==> src/rtl/rrf_freelist.sv <==
// Rename register file free-list: circular tag allocation for dispatch, in-order
// retirement on commit, and full rollback of speculative tags on mispredict.
module rrf_freelist #(
   parameter int RRF_NUM = 64,
   parameter int RRF_SEL = 6
) (
   input  logic               clk,
   input  logic               reset,
   input  logic [1:0]         req_num_i,
   input  logic               stall_dp_i,
   input  logic               prmiss_i,
   input  logic [1:0]         comnum_i,
   output logic               alloc_ok_o,
   output logic [RRF_SEL-1:0] dst1_rrftag_o,
   output logic [RRF_SEL-1:0] dst2_rrftag_o,
   output logic               allocate_rrf_en_o,
   output logic [RRF_SEL-1:0] allocate_rrftag_o,
   output logic               allocate2_rrf_en_o,
   output logic [RRF_SEL-1:0] allocate2_rrftag_o,
   output logic [RRF_SEL-1:0] completed_dst_rrftag_o,
   output logic [RRF_SEL-1:0] completed2_rrftag_o,
   output logic [RRF_SEL:0]   freenum_o
);

   localparam logic [RRF_SEL:0]   NUM_W = (RRF_SEL+1)'(RRF_NUM);
   localparam logic [RRF_SEL-1:0] ONE_P = RRF_SEL'(1);

   logic [RRF_SEL-1:0] freeptr, comptr;
   logic [RRF_SEL:0]   freenum;

   logic [1:0]         req, com_raw, com_eff, acnt;
   logic [RRF_SEL:0]   occ, req_x, com_raw_x, com_x, acnt_x;
   logic [RRF_SEL-1:0] com_p, acnt_p, comptr_nxt;
   logic               fire, over_commit;

   always_comb begin
      req         = (req_num_i == 2'd3) ? 2'd0 : req_num_i;
      com_raw     = (comnum_i  == 2'd3) ? 2'd0 : comnum_i;
      occ         = NUM_W - freenum;
      req_x       = {{(RRF_SEL-1){1'b0}}, req};
      com_raw_x   = {{(RRF_SEL-1){1'b0}}, com_raw};
      // Commit can never retire more tags than are actually in flight
      over_commit = (com_raw_x > occ);
      com_eff     = over_commit ? occ[1:0] : com_raw;
      com_x       = {{(RRF_SEL-1){1'b0}}, com_eff};
      com_p       = {{(RRF_SEL-2){1'b0}}, com_eff};
      alloc_ok_o  = (freenum >= req_x);
      fire        = alloc_ok_o & ~stall_dp_i & ~prmiss_i & (req != 2'd0);
      acnt        = fire ? req : 2'd0;
      acnt_x      = {{(RRF_SEL-1){1'b0}}, acnt};
      acnt_p      = {{(RRF_SEL-2){1'b0}}, acnt};
      comptr_nxt  = comptr + com_p;
   end

   always_ff @(posedge clk or negedge reset) begin
      if (!reset) begin
         freeptr <= '0;
         comptr  <= '0;
         freenum <= NUM_W;
      end else if (prmiss_i) begin
         comptr  <= comptr_nxt;
         freeptr <= comptr_nxt;
         freenum <= NUM_W;
      end else begin
         comptr  <= comptr_nxt;
         freeptr <= freeptr + acnt_p;
         freenum <= freenum + com_x - acnt_x;
      end
   end

`ifndef SYNTHESIS
   always_ff @(posedge clk) begin
      if (reset && over_commit)
         $display("rrf_freelist: commit of %0d clamped to %0d in-flight tags", com_raw, occ);
   end
`endif

   assign dst1_rrftag_o          = freeptr;
   assign dst2_rrftag_o          = freeptr + ONE_P;
   assign allocate_rrf_en_o      = fire;
   assign allocate2_rrf_en_o     = fire & (req == 2'd2);
   assign allocate_rrftag_o      = dst1_rrftag_o;
   assign allocate2_rrftag_o     = dst2_rrftag_o;
   assign completed_dst_rrftag_o = comptr;
   assign completed2_rrftag_o    = comptr + ONE_P;
   assign freenum_o              = freenum;

endmodule

==> config.mk <==
export PLATFORM = asap7
export DESIGN_NAME = rrf_freelist
export DESIGN_NICKNAME = d
export VERILOG_FILES = /design/src/rtl/rrf_freelist.sv
export SDC_FILE = /design/constraint.sdc
export NUM_CORES = 1
export LEC_CHECK = 0
export ABC_AREA = 0
export BUFFER_PORTS_ARGS = -buffer_cell BUFx2_ASAP7_75t_R
export CAP_MARGIN = 10
export CORE_ASPECT_RATIO = 1.25
export CORE_MARGIN = 1.2
export CORE_UTILIZATION = 33
export CORNER = BC
export DETAILED_ROUTE_END_ITERATION = 16
export PLACE_DENSITY = 0.6
export SLEW_MARGIN = 20
export SYNTH_ARGS = -nofsm -noshare
export SYNTH_HDL_FRONTEND = slang
export SYNTH_SLANG_ARGS = --single-unit
==> constraint.sdc <==
# times in ps, capacitances in fF
create_clock -name clk -period 800 [get_ports clk]
set_input_delay 80 -clock clk [delete_from_list [all_inputs] [get_ports clk]]
set_output_delay 80 -clock clk [all_outputs]
set_load 1 [all_outputs]
==> results of run 1 <==
## stage by stage
| stage | hold slack [ps] | util [%] | cells | power, uW | instance area [um2] |
|---|---|---|---|---|---|
| global route | 47.8 | 42.1 | 309 | 331 | 28.6 |
| finish | 46.9 | 42.1 | 309 | 316 | 28.6 |
| floorplan | 54.1 | - | 201 | 250 | 23.9 |
| detailed placement | 58.8 | 41.7 | 305 | 301 | 28.3 |
| global placement | 58.2 | 41.7 | 305 | 300 | 28.3 |
| CTS | 48.7 | 42.1 | 309 | 320 | 28.6 |
## kinds of logic (layout without fill, tap and decap cells)
family | after synthesis | count (layout) | share of synthesized area, %
AOI/OAI and AO/OA | 31 | 31 | 13.3
xor gates and xnor gates | 22 | 22 | 15.3
adders and majority gates | 5 | 5 | 4.41
buffers and inverters | 49 | 89 | 12.4
DFF | 19 | 19 | 31.1
other | 1 | 19 | 0.189
and+or+nand+nor | 56 | 56 | 23.3
## power breakdown
part	switching [uW]	total (uW)	internal, uW
sequential	26.1	84.1	58.0
clock	13.2	19.2	5.96
combinational	86.9	213	126
## worst paths after layout
check / startpoint / endpoint / slack [ps] / depth (start not counted)
max: freenum_o[2] / freenum_o[3] / 386 / 13
min: reset / completed_dst_rrftag_o[3] / 47 / 1
max reg2reg: freenum_o[2] / freenum_o[3] / 386 / 13
min reg2reg: completed_dst_rrftag_o[2] / completed_dst_rrftag_o[2] / 58 / 1
max in group asynchronous: reset / freenum_o[6] / 716 / 1
min in group clk: completed_dst_rrftag_o[2] / completed_dst_rrftag_o[2] / 58 / 1
## critical path, stage by stage, from the launching register on
cell and delay, ps:
DFFASRHQNx1_ASAP7_75t_R 69, AND5x2_ASAP7_75t_R 38, AOI211x1_ASAP7_75t_R 31, AO21x1_ASAP7_75t_R 25, AND3x1_ASAP7_75t_R 15, INVx1_ASAP7_75t_R 17
FAx1_ASAP7_75t_R 44, INVx1_ASAP7_75t_R 14, FAx1_ASAP7_75t_R 35, INVx1_ASAP7_75t_R 16, FAx1_ASAP7_75t_R 30, XNOR2x2_ASAP7_75t_R 32
XNOR2x2_ASAP7_75t_R 20, AND2x2_ASAP7_75t_R 14
## Yosys cell counts (5+ instances only)
master,count
AND2x2_ASAP7_75t_R,13
NAND2x1_ASAP7_75t_R,7
INVx1_ASAP7_75t_R,31
AO21x1_ASAP7_75t_R,18
AND3x1_ASAP7_75t_R,10
DFFASRHQNx1_ASAP7_75t_R,19
NOR2x1_ASAP7_75t_R,8
FAx1_ASAP7_75t_R,5
BUFx2_ASAP7_75t_R,14
XNOR2x2_ASAP7_75t_R,18
OA21x2_ASAP7_75t_R,5
## state kept, by name, summed over array words and instances (netlist names)
| register | count |
|---|---|
| completed_dst_rrftag_o | 6 |
| allocate_rrftag_o | 6 |
| freenum_o | 7 |
## area by class of cell
type	count	share of cell area [%]
Tie cell	19	2.90
Timing Repair Buffer	53	13.5
Clock buffer	3	0.764
Inverter	32	4.94
Clock inverter	1	0.306
Sequential cell	19	25.2
Tap cell	68	6.93
Multi-Input combinational cell	114	45.5
## metal layers
metal | wire length (um) | track usage [%] | up-vias
M7 | 0 | 0 | -
M6 | 0 | 0 | 0
M5 | 26 | 1.87 | 0
M4 | 34 | 1.63 | 27
M3 | 253 | 11.6 | 99
M2 | 176 | 10.7 | 922
M1 | - | - | 654
==> metrics.log, run 1 <==
[metrics] share of cells above drive strength 1: 46.1%
[metrics] run status: finished clean
[metrics] Synth warnings: 1
[metrics] Crit Path Class: flip-flop to flip-flop
[metrics] Total Die Area: 116 um2
[metrics] clock sinks: 19
[metrics] count of final hold-check violations: 0
[metrics] final count of pins violating max slew: 0
[metrics] fin crit period: around 410 ps
[metrics] post-cts sizing count: 0
[metrics] max_slew headroom: 79.3%
[metrics] H-tree depth: 1
[metrics] average instance area after synthesis: 0.126 um2
[metrics] average via count per standard cell: 5.51
[metrics] port buffer count: 53
[metrics] HPWL after detailed placement: slightly above 400 um
[metrics] detailed-route wire length: 490 um
[metrics] die width: 9.89 um
[metrics] FMAX: between 2000 and 2500 MHz
[metrics] via count: 1,702
[metrics] setup skew after layout: 3.59 ps
[metrics] pre-CTS worst setup slack: 387 ps
[metrics] Leak: 0.0159 uW
[metrics] Sequential Area: between 7 and 8 um2
[metrics] largest voltage drop on the vdd net: roughly 1.3 mV
[metrics] number of global-route vias before repair: 1,645
[metrics] leading cell type in the layout, fill and taps excluded: BUFx2_ASAP7_75t_R
[metrics] setup repair after global routing missed its margin: false
[metrics] filler cell count in the final layout: between 300 and 400
[metrics] # rows: 34
[metrics] power density over the cells: about 11,000 mW/mm2
[metrics] maximum fanout along the worst path: 8
[metrics] routability-driven placement congestion ratio: 0.523
[metrics] DR WL/cell: 1.59 um
[metrics] slew at the pin with the worst max-slew slack: about 66 ps
[metrics] Ant. Diodes: 0
[metrics] Worst Setup End Kind: flip-flop
[metrics] final layout net count: 255
[metrics] number of buffers added to fix hold violations after cts: 0
[metrics] distinct cell type count of the synthesized netlist: 31
[metrics] clock buffer count from CTS: 3
[metrics] final number of setup-violating endpoints: 0
[metrics] latest clock arrival within the worst-skew pair: 36 ps
[metrics] number of detailed-route iterations in the first pass: 2
[metrics] kind of start point of the critical path: flip-flop
[metrics] Async SR Flop Fraction: between 90% and 100%
[metrics] share of Yosys cell area claimed by the top area cell type: about 31%
[metrics] number of synthesized register bits: 19
[metrics] post-synthesis cell area: between 20 and 25 um2
[metrics] Synth Instances: roughly 180
[metrics] share of synthesized area occupied by flip-flops and latches: 31.1%
[metrics] CTS Buffer Depth: 2
[metrics] commonest cells after routing, fill and taps aside: 56 x BUFx2_ASAP7_75t_R, 31 x INVx1_ASAP7_75t_R, 19 x DFFASRHQNx1_ASAP7_75t_R, 19 x TIEHIx1_ASAP7_75t_R
[metrics] initial detailed-routing violation count: 39
[metrics] data required time at the worst endpoint: 824 ps
[metrics] maximum capacitance violations: 0
[metrics] wire length of the first global-routing pass: 800 um
[metrics] post-route fraction of the period consumed by the critical path: 51.7%
[metrics] io pins: 54
[metrics] total negative slack: 0 ps
[metrics] vertical die dimension: 11.8 um
[metrics] Core Box Area: 67.9 um2
[metrics] top flip-flop cell by instance count after synthesis: DFFASRHQNx1_ASAP7_75t_R
[metrics] most area-consuming cells after synthesis: DFFASRHQNx1_ASAP7_75t_R 31%, XNOR2x2_ASAP7_75t_R 12%, AO21x1_ASAP7_75t_R 6.8%
[metrics] all-layer global routing usage: 5.34%
[metrics] largest net degree at the start of global routing: 20
[metrics] Area Overhead vs Synth: 23.7%
[metrics] DRC violation count after routing: 0
[metrics] Hold/Removal Path Class: input port to async pin
[metrics] initial standard-cell utilization of the core: 34.1%
[metrics] Data arrival, critical path: between 400 and 500 ps
[metrics] clock-pin slew reported for the worst setup and hold paths after clock tree synthesis: approximately 30 ps
[metrics] count of buffers added by post-CTS timing repair for setup: 0
[metrics] clock tree from TritonCTS: built
[metrics] leading area contributor after synthesis: DFFASRHQNx1_ASAP7_75t_R
[metrics] count of nets left with antenna violations after detail routing: 0
[metrics] CTS Root Buffer Type: BUFx2_ASAP7_75t_R
[metrics] area taken by multi-input logic gates: 13.0 um2
[metrics] GRT Residual Overflow: 0
[metrics] final setup slack of the worst path: 386 ps
Power figures use the tool's default switching activity.
==> run 2: changes to the inputs <==
Settings changed: ABC_AREA 0 to 1, PLACE_DENSITY 0.6 to 0.59.
Clock period 800 ps to 390 ps, I/O delays scaled along.
==> metrics.log, run 2 <==
[metrics] GRT Residual Overflow: 0 (unchanged)
[metrics] total negative slack: 0 ps (unchanged)
[metrics] final count of pins violating max slew: 0 (unchanged)
[metrics] count of buffers added by post-CTS timing repair for setup: 0 (unchanged)
[metrics] data required time at the worst endpoint: 412 ps (-413 ps)
[metrics] distinct cell type count of the synthesized netlist: 31 (unchanged)
[metrics] total power of the final layout: 714 uW (+130%)
[metrics] run status: finished clean
[metrics] filler cell count in the final layout: 476 (+21%)
[metrics] final standard cell count with taps included and fillers excluded: 361 (+17%)
[metrics] share of Yosys cell area claimed by the top area cell type: 26.3% (-4.9 points)
[metrics] power density over the cells: 21,600 mW/mm2 (+95%)
[metrics] post-cts sizing count: 0 (unchanged)
[metrics] port buffer count: 53 (unchanged)
[metrics] average instance area after synthesis: 0.122 um2 (-3.2%)
[metrics] post-route fraction of the period consumed by the critical path: 91.5% (+40 points)
[metrics] most common library cells after synthesis: 39 x INVx1_ASAP7_75t_R, 29 x NOR2x1_ASAP7_75t_R, 19 x DFFASRHQNx1_ASAP7_75t_R
[metrics] post-synthesis cell area: 27.4 um2 (+18%)
[metrics] largest voltage drop on the vdd net: 4.27 mV (+220%)
[metrics] initial detailed-routing violation count: 20 (-49%)
[metrics] clock-pin slew reported for the worst setup and hold paths after clock tree synthesis: 25 ps (-5 ps)
[metrics] final layout net count: 301 (+18%)
[metrics] die width: 10.6 um (+6.7%)
[metrics] clock sinks: 19 (unchanged)
[metrics] io pins: 54 (unchanged)
[metrics] most area-consuming cells after synthesis: DFFASRHQNx1_ASAP7_75t_R 26%, NOR2x1_ASAP7_75t_R 9.3%, XOR2x2_ASAP7_75t_R 7.0%
[metrics] number of placed instances with taps included: 357 (+17%)
[metrics] area taken by multi-input logic gates: 16.1 um2 (+24%)
[metrics] Post-Place Cell Area: 32.8 um2 (+16%)
[metrics] top flip-flop cell by instance count after synthesis: DFFASRHQNx1_ASAP7_75t_R
[metrics] Core Box Area: 80.9 um2 (+19%)
[metrics] H-tree depth: 1 (unchanged)
[metrics] DR WL/cell: 1.43 um (-10%)
[metrics] number of flip-flops in the largest register: 7 (unchanged)
[metrics] maximum fanout along the worst path: 7 (-1)
[metrics] via count: 1,905 (+12%)
[metrics] maximum capacitance violations: 0 (unchanged)
[metrics] count of nets left with antenna violations after detail routing: 0 (unchanged)
[metrics] share of cells above drive strength 1: 39.0% (-7.0 points)
[metrics] number of detailed-route iterations in the first pass: 3 (+1)
[metrics] Ant. Diodes: 0 (unchanged)
[metrics] Synth warnings: 1 (unchanged)
[metrics] number of global-route vias before repair: 1,853 (+13%)
[metrics] Data arrival, critical path: 379 ps (-59 ps)
[metrics] Hold/Removal Path Class: input port to async pin
[metrics] CTS Buffer Depth: 2 (unchanged)
[metrics] Synth Instances: 224 (+22%)
[metrics] fin crit period: 357 ps (-56.7 ps)
[metrics] Leak: 0.0179 uW (+13%)
[metrics] CTS Root Buffer Type: BUFx2_ASAP7_75t_R
[metrics] final number of setup-violating endpoints: 0 (unchanged)
[metrics] DRC violation count after routing: 0 (unchanged)
[metrics] max_slew headroom: 79.5% (+0.26 points)
[metrics] setup skew after layout: 2.77 ps (-0.820 ps)
[metrics] Reg2Reg Launch Point: freenum_o[1]
[metrics] endpoint of the worst-slack reg-to-reg timing path: freenum_o[5]
[metrics] vertical die dimension: 12.6 um (+7.0%)
[metrics] count of final hold-check violations: 0 (unchanged)
[metrics] HPWL after detailed placement: 444 um (+8.7%)
[metrics] all-layer global routing usage: 4.84% (-0.50 points)
[metrics] wire length of the first global-routing pass: 844 um (+5.5%)
[metrics] setup repair after global routing missed its margin: false
[metrics] kind of start point of the critical path: flip-flop
[metrics] Crit Path Class: flip-flop to flip-flop
[metrics] Worst Setup End Kind: flip-flop
[metrics] leading cell type in the layout, fill and taps excluded: BUFx2_ASAP7_75t_R
[metrics] Reg2Reg Setup Slack: 33 ps (-353 ps)
[metrics] number of buffers added to fix hold violations after cts: 0 (unchanged)
[metrics] Area Overhead vs Synth: 20.8%
[metrics] FMAX: 2800 MHz (+16%)
[metrics] cell with the most instances after synthesis: INVx1_ASAP7_75t_R
[metrics] largest net degree at the start of global routing: 20 (unchanged)
[metrics] routability-driven placement congestion ratio: 0.517 (-1.1%)
[metrics] # rows: 37 (+8.8%)
[metrics] Non-Filler Cell Area, Final: 33.1 um2 (+16%)
[metrics] latest clock arrival within the worst-skew pair: 34 ps (-2 ps)
[metrics] clock buffer count from CTS: 3 (unchanged)
[metrics] leading area contributor after synthesis: DFFASRHQNx1_ASAP7_75t_R
[metrics] slew at the pin with the worst max-slew slack: 65.5 ps (-0.843 ps)
[metrics] average via count per standard cell: 5.28 (-4.2%)
[metrics] commonest cells after routing, fill and taps aside: 57 x BUFx2_ASAP7_75t_R, 39 x INVx1_ASAP7_75t_R, 29 x NOR2x1_ASAP7_75t_R
[metrics] number of synthesized register bits: 19 (unchanged)
[metrics] Async SR Flop Fraction: 100% (unchanged)
[metrics] clock tree from TritonCTS: built
[metrics] detailed-route wire length: 515 um (+5.1%)
[metrics] Sequential Area: 7.20 um2 (unchanged)
[metrics] number of cells on the worst reg-to-reg path: 16 (+3)
[metrics] Total Die Area: 133 um2 (+14%)
[metrics] share of synthesized area occupied by flip-flops and latches: 26.3% (-4.9 points)
[metrics] initial standard-cell utilization of the core: 33.9% (-0.20 points)
run 2: changes by cell type in the layout (fill, tap and decap cells not counted), sizes merged, moves of 6 or more:
| cell | delta |
|---|---|
| INV | +11 |
| AO21 | -10 |
| BUF | +7 |
| AOI21 | +13 |
| XNOR2 | -17 |
| OAI21 | +11 |
| NAND2 | +16 |
| NOR2 | +22 |
| XOR2 | +10 |
| OR3 | -6 |
run 2: worst max path at each step:
stage,from,to,slack (ps),cells after the start
2_1_floorplan,freenum_o[3],freenum_o[5],56,17
3_3_place_gp,freenum_o[2],freenum_o[5],41,17
3_5_place_dp,freenum_o[1],freenum_o[5],37,16
4_1_cts,freenum_o[1],freenum_o[5],32,16
5_1_grt,freenum_o[1],freenum_o[5],14,16
6_report,freenum_o[1],freenum_o[5],33,16
run 2: area by class of cell:
type / instances / area share [%]
flip-flops and latches: 19 / 21.8
tie cells: 19 / 2.51
clock buffers: 4 / 0.881
well taps: 74 / 6.52
repair buffers: 59 / 13.3
inverters: 44 / 6.34
multi-input cells: 142 / 48.7
run 2: cells by family (layout without fill, tap and decap cells):
kind of cell	after synthesis	after routing	share of synthesized area, %
simple gates	76	76	28.0
buf+inv	62	107	14.7
compound gates	46	46	18.4
flops	19	19	26.3
xor+xnor	15	15	8.83
fa+ha+maj	5	5	3.72
other cells	1	19	0.160
run 2: worst max-delay path, cell delays in order (launching register included):
cell and delay (ps):
DFFASRHQNx1_ASAP7_75t_R 69, NAND2x2_ASAP7_75t_R 30, INVx1_ASAP7_75t_R 12, AOI21x1_ASAP7_75t_R 10, NOR2x1_ASAP7_75t_R 11, NAND3x1_ASAP7_75t_R 18, NOR2x1_ASAP7_75t_R 12, NOR2x1_ASAP7_75t_R 14
FAx1_ASAP7_75t_R 31, INVx1_ASAP7_75t_R 15, FAx1_ASAP7_75t_R 20, INVx1_ASAP7_75t_R 13, FAx1_ASAP7_75t_R 20, AO21x1_ASAP7_75t_R 22, OA21x2_ASAP7_75t_R 19, AOI21x1_ASAP7_75t_R 9
OA21x2_ASAP7_75t_R 17
run 2: through the flow:
step | hold slack (ps) | util, % | setup WS (ps)
after floorplan | 13.2 | - | 55.7
after global placement | 48.6 | 40.6 | 41.3
after detailed placement | 48.3 | 40.6 | 36.9
after CTS | 10.2 | 40.9 | 32.5
after global routing | 8.24 | 40.9 | 13.8
final | 9.04 | 40.9 | 33.1
run 2: layer usage:
metal	vias up	GRT usage, %	wire [um]
M2	1026	10.3	199
M7	-	0	0
M6	0	0	0
M5	0	1.86	22
M1	767	-	-
M4	24	1.09	36
M3	88	10.2	257
run 2: where the power goes:
| part | leakage, uW | internal (uW) | switching (uW) | total (uW) |
|---|---|---|---|---|
| clock | 0.000174 | 13.7 | 23.0 | 36.8 |
| combinational | 0.0155 | 256 | 260 | 516 |
| sequential | 0.00221 | 119 | 43.0 | 161 |
| total | 0.0179 | 388 | 326 | 714 |
==> run 3: changes to the inputs <==
Settings changed: ABC_AREA 1 to not set, PLACE_DENSITY 0.59 to 0.6, SKIP_CTS_REPAIR_TIMING set to 1.
Clock period 390 ps to 445 ps, I/O delays scaled along.
==> metrics.log, run 3 (synthesis results as in run 1) <==
[metrics] Reg2Reg Launch Point: freenum_o[3]
[metrics] share of cells above drive strength 1: 46.3% (+7.3 points)
[metrics] slew at the pin with the worst max-slew slack: 66.0 ps (+0.509 ps)
[metrics] Ant. Diodes: 0 (unchanged)
[metrics] M4 Wirelength: 36 um (unchanged)
[metrics] endpoint of the worst-slack reg-to-reg timing path: freenum_o[5]
[metrics] max_slew headroom: 79.4% (-0.16 points)
[metrics] Hold/Removal Path Class: input port to async pin
[metrics] count of final hold-check violations: 0 (unchanged)
[metrics] fin crit period: 406 ps (+49.0 ps)
[metrics] HPWL after detailed placement: 400 um (-10%)
[metrics] CTS Root Buffer Type: BUFx2_ASAP7_75t_R
[metrics] post-route fraction of the period consumed by the critical path: 91.2% (-0.30 points)
[metrics] ordered list of cells on the worst path: AND5x2 > AOI211x1 > AO21x1 > AND3x1 > INVx1 > FAx1 > INVx1 > FAx1 > INVx1 > FAx1 > NOR2x1 > AO21x1 > XNOR2x2 > AND2x2
[metrics] vertical die dimension: 11.8 um (-6.6%)
[metrics] die width: 9.89 um (-6.3%)
[metrics] routed length on M2: 172 um (-14%)
[metrics] Leak: 0.0162 uW (-9.7%)
[metrics] GRT Residual Overflow: 0 (unchanged)
[metrics] latest clock arrival within the worst-skew pair: 35 ps (about the same)
[metrics] Core Box Area: 67.9 um2 (-16%)
[metrics] clock sinks: 19 (unchanged)
[metrics] data required time at the worst endpoint: 469 ps (+58 ps)
[metrics] run status: finished clean
[metrics] number of detailed-route iterations in the first pass: 2 (-1)
[metrics] pre-CTS worst setup slack: 40.8 ps (+3.93 ps)
[metrics] detailed-route wire length: 472 um (-8.3%)
[metrics] power density over the cells: 20,100 mW/mm2 (-6.7%)
[metrics] sum of M3 wire segment lengths after detailed routing: 238 um (-7.4%)
[metrics] slowest stage delay, CP: 63 ps (-6 ps)
[metrics] clock buffer count from CTS: 3 (unchanged)
[metrics] number of flip-flops in the largest register: 7 (unchanged)
[metrics] maximum fanout along the worst path: 7 (unchanged)
[metrics] maximum capacitance violations: 0 (unchanged)
[metrics] Reg2Reg Setup Slack: 39 ps (+6 ps)
[metrics] average via count per standard cell: 5.48 (+3.9%)
[metrics] commonest cells after routing, fill and taps aside: 56 x BUFx2_ASAP7_75t_R, 31 x INVx1_ASAP7_75t_R, 19 x DFFASRHQNx1_ASAP7_75t_R, 19 x TIEHIx1_ASAP7_75t_R
[metrics] largest net degree at the start of global routing: 20 (unchanged)
[metrics] largest voltage drop on the vdd net: 2.70 mV (-37%)
[metrics] port buffer count: 53 (unchanged)
[metrics] H-tree depth: 1 (unchanged)
[metrics] count of buffer and inverter cells on the critical path: 3 (unchanged)
[metrics] routability-driven placement congestion ratio: 0.531 (+2.7%)
[metrics] initial detailed-routing violation count: 17 (-15%)
[metrics] count of nets left with antenna violations after detail routing: 0 (unchanged)
[metrics] Area Overhead vs Synth: 24.7%
[metrics] CTS Buffer Depth: 2 (unchanged)
[metrics] io pins: 54 (unchanged)
[metrics] crit-path leading delay family: adder cells
[metrics] DR WL/cell: 1.52 um (+6.7%)
[metrics] final setup slack of the worst path: 39.1 ps (+6.00 ps)
[metrics] final count of pins violating max slew: 0 (unchanged)
[metrics] # rows: 34 (-8.1%)
[metrics] CP max-delay cell: DFFASRHQNx1_ASAP7_75t_R
[metrics] Total Die Area: 116 um2 (-12%)
[metrics] final standard cell count with taps included and fillers excluded: 310 (-14%)
[metrics] setup skew after layout: 2.75 ps (-0.0238 ps)
[metrics] via count: 1,700 (-11%)
[metrics] final number of setup-violating endpoints: 0 (unchanged)
[metrics] post-route core utilization: 42.5% (+1.6 points)
[metrics] clock tree from TritonCTS: built
[metrics] wire length of the first global-routing pass: 789 um (-6.5%)
[metrics] total negative slack: 0 ps (unchanged)
[metrics] Worst Setup End Kind: flip-flop
[metrics] Data arrival, critical path: 430 ps (+52 ps)
[metrics] final layout net count: 256 (-15%)
[metrics] leading cell type in the layout, fill and taps excluded: BUFx2_ASAP7_75t_R
[metrics] total power of the final layout: 581 uW (-19%)
[metrics] clock-pin slew reported for the worst setup and hold paths after clock tree synthesis: 26 ps (about the same)
[metrics] number of global-route vias before repair: 1,711 (-7.7%)
[metrics] Crit Path Class: flip-flop to flip-flop
[metrics] number of cells on the worst reg-to-reg path: 14 (-2)
[metrics] setup repair after global routing missed its margin: false
[metrics] all-layer global routing usage: 5.17% (+0.33 points)
[metrics] initial standard-cell utilization of the core: 34.1% (+0.20 points)
[metrics] DRC violation count after routing: 0 (unchanged)
[metrics] number of placed instances with taps included: 306 (-14%)
[metrics] kind of start point of the critical path: flip-flop
[metrics] FMAX: 2460 MHz (-12%)
## run 3: how the worst max path moves through the flow
stage | start | end | slack, ps | cells past startpoint
after floorplan | freenum_o[2] | freenum_o[5] | 49 | 15
after CTS | freenum_o[3] | freenum_o[5] | 39 | 14
after global placement | freenum_o[3] | freenum_o[5] | 46 | 14
final | freenum_o[3] | freenum_o[5] | 39 | 14
after global routing | freenum_o[3] | freenum_o[5] | 21 | 14
after detailed placement | freenum_o[3] | freenum_o[5] | 41 | 14
## run 3: worst reg2reg max path, stage by stage (launching register included)
cell and delay [ps]:
DFFASRHQNx1_ASAP7_75t_R 63, AND5x2_ASAP7_75t_R 36, AOI211x1_ASAP7_75t_R 31, AO21x1_ASAP7_75t_R 25, AND3x1_ASAP7_75t_R 15, INVx1_ASAP7_75t_R 17, FAx1_ASAP7_75t_R 45, INVx1_ASAP7_75t_R 14
FAx1_ASAP7_75t_R 36, INVx1_ASAP7_75t_R 16, FAx1_ASAP7_75t_R 30, NOR2x1_ASAP7_75t_R 15, AO21x1_ASAP7_75t_R 18, XNOR2x2_ASAP7_75t_R 20, AND2x2_ASAP7_75t_R 14
## run 3: final cells by class
cell class                 instances  area [um2]
tap                               68        1.98
clock buffer                       4       0.452
multi-input combinational        114        13.0
tie                               19       0.831
inverter                          32        1.41
timing repair buffer              54        3.95
fill                             384        39.1
sequential                        19        7.20
## run 3: per-layer routing
layer  part of all wire, %  vias up  track usage, %
M7                       0        -               0
M2                      36      925            10.0
M1                       -      656               -
M5                     5.1        0            1.62
M4                     7.6       26            1.90
M3                      50       93            11.5
M6                       0        0               0
## run 3: metrics by stage
step / area [um2] / hold WS [ps]
after floorplan: 23.9 / 18.7
after global placement: 28.4 / 54.2
after detailed placement: 28.4 / 54.4
after CTS: 28.9 / 14.5
after global routing: 28.9 / 12.8
final: 28.9 / 13.9
## run 3: power by group
group,total (uW),switching (uW),leakage [uW],internal [uW]
clock network,45.7,21.4,0.000359,24.3
registers,148,43.5,0.00217,104
logic,387,159,0.0136,228
total,581,224,0.0162,356
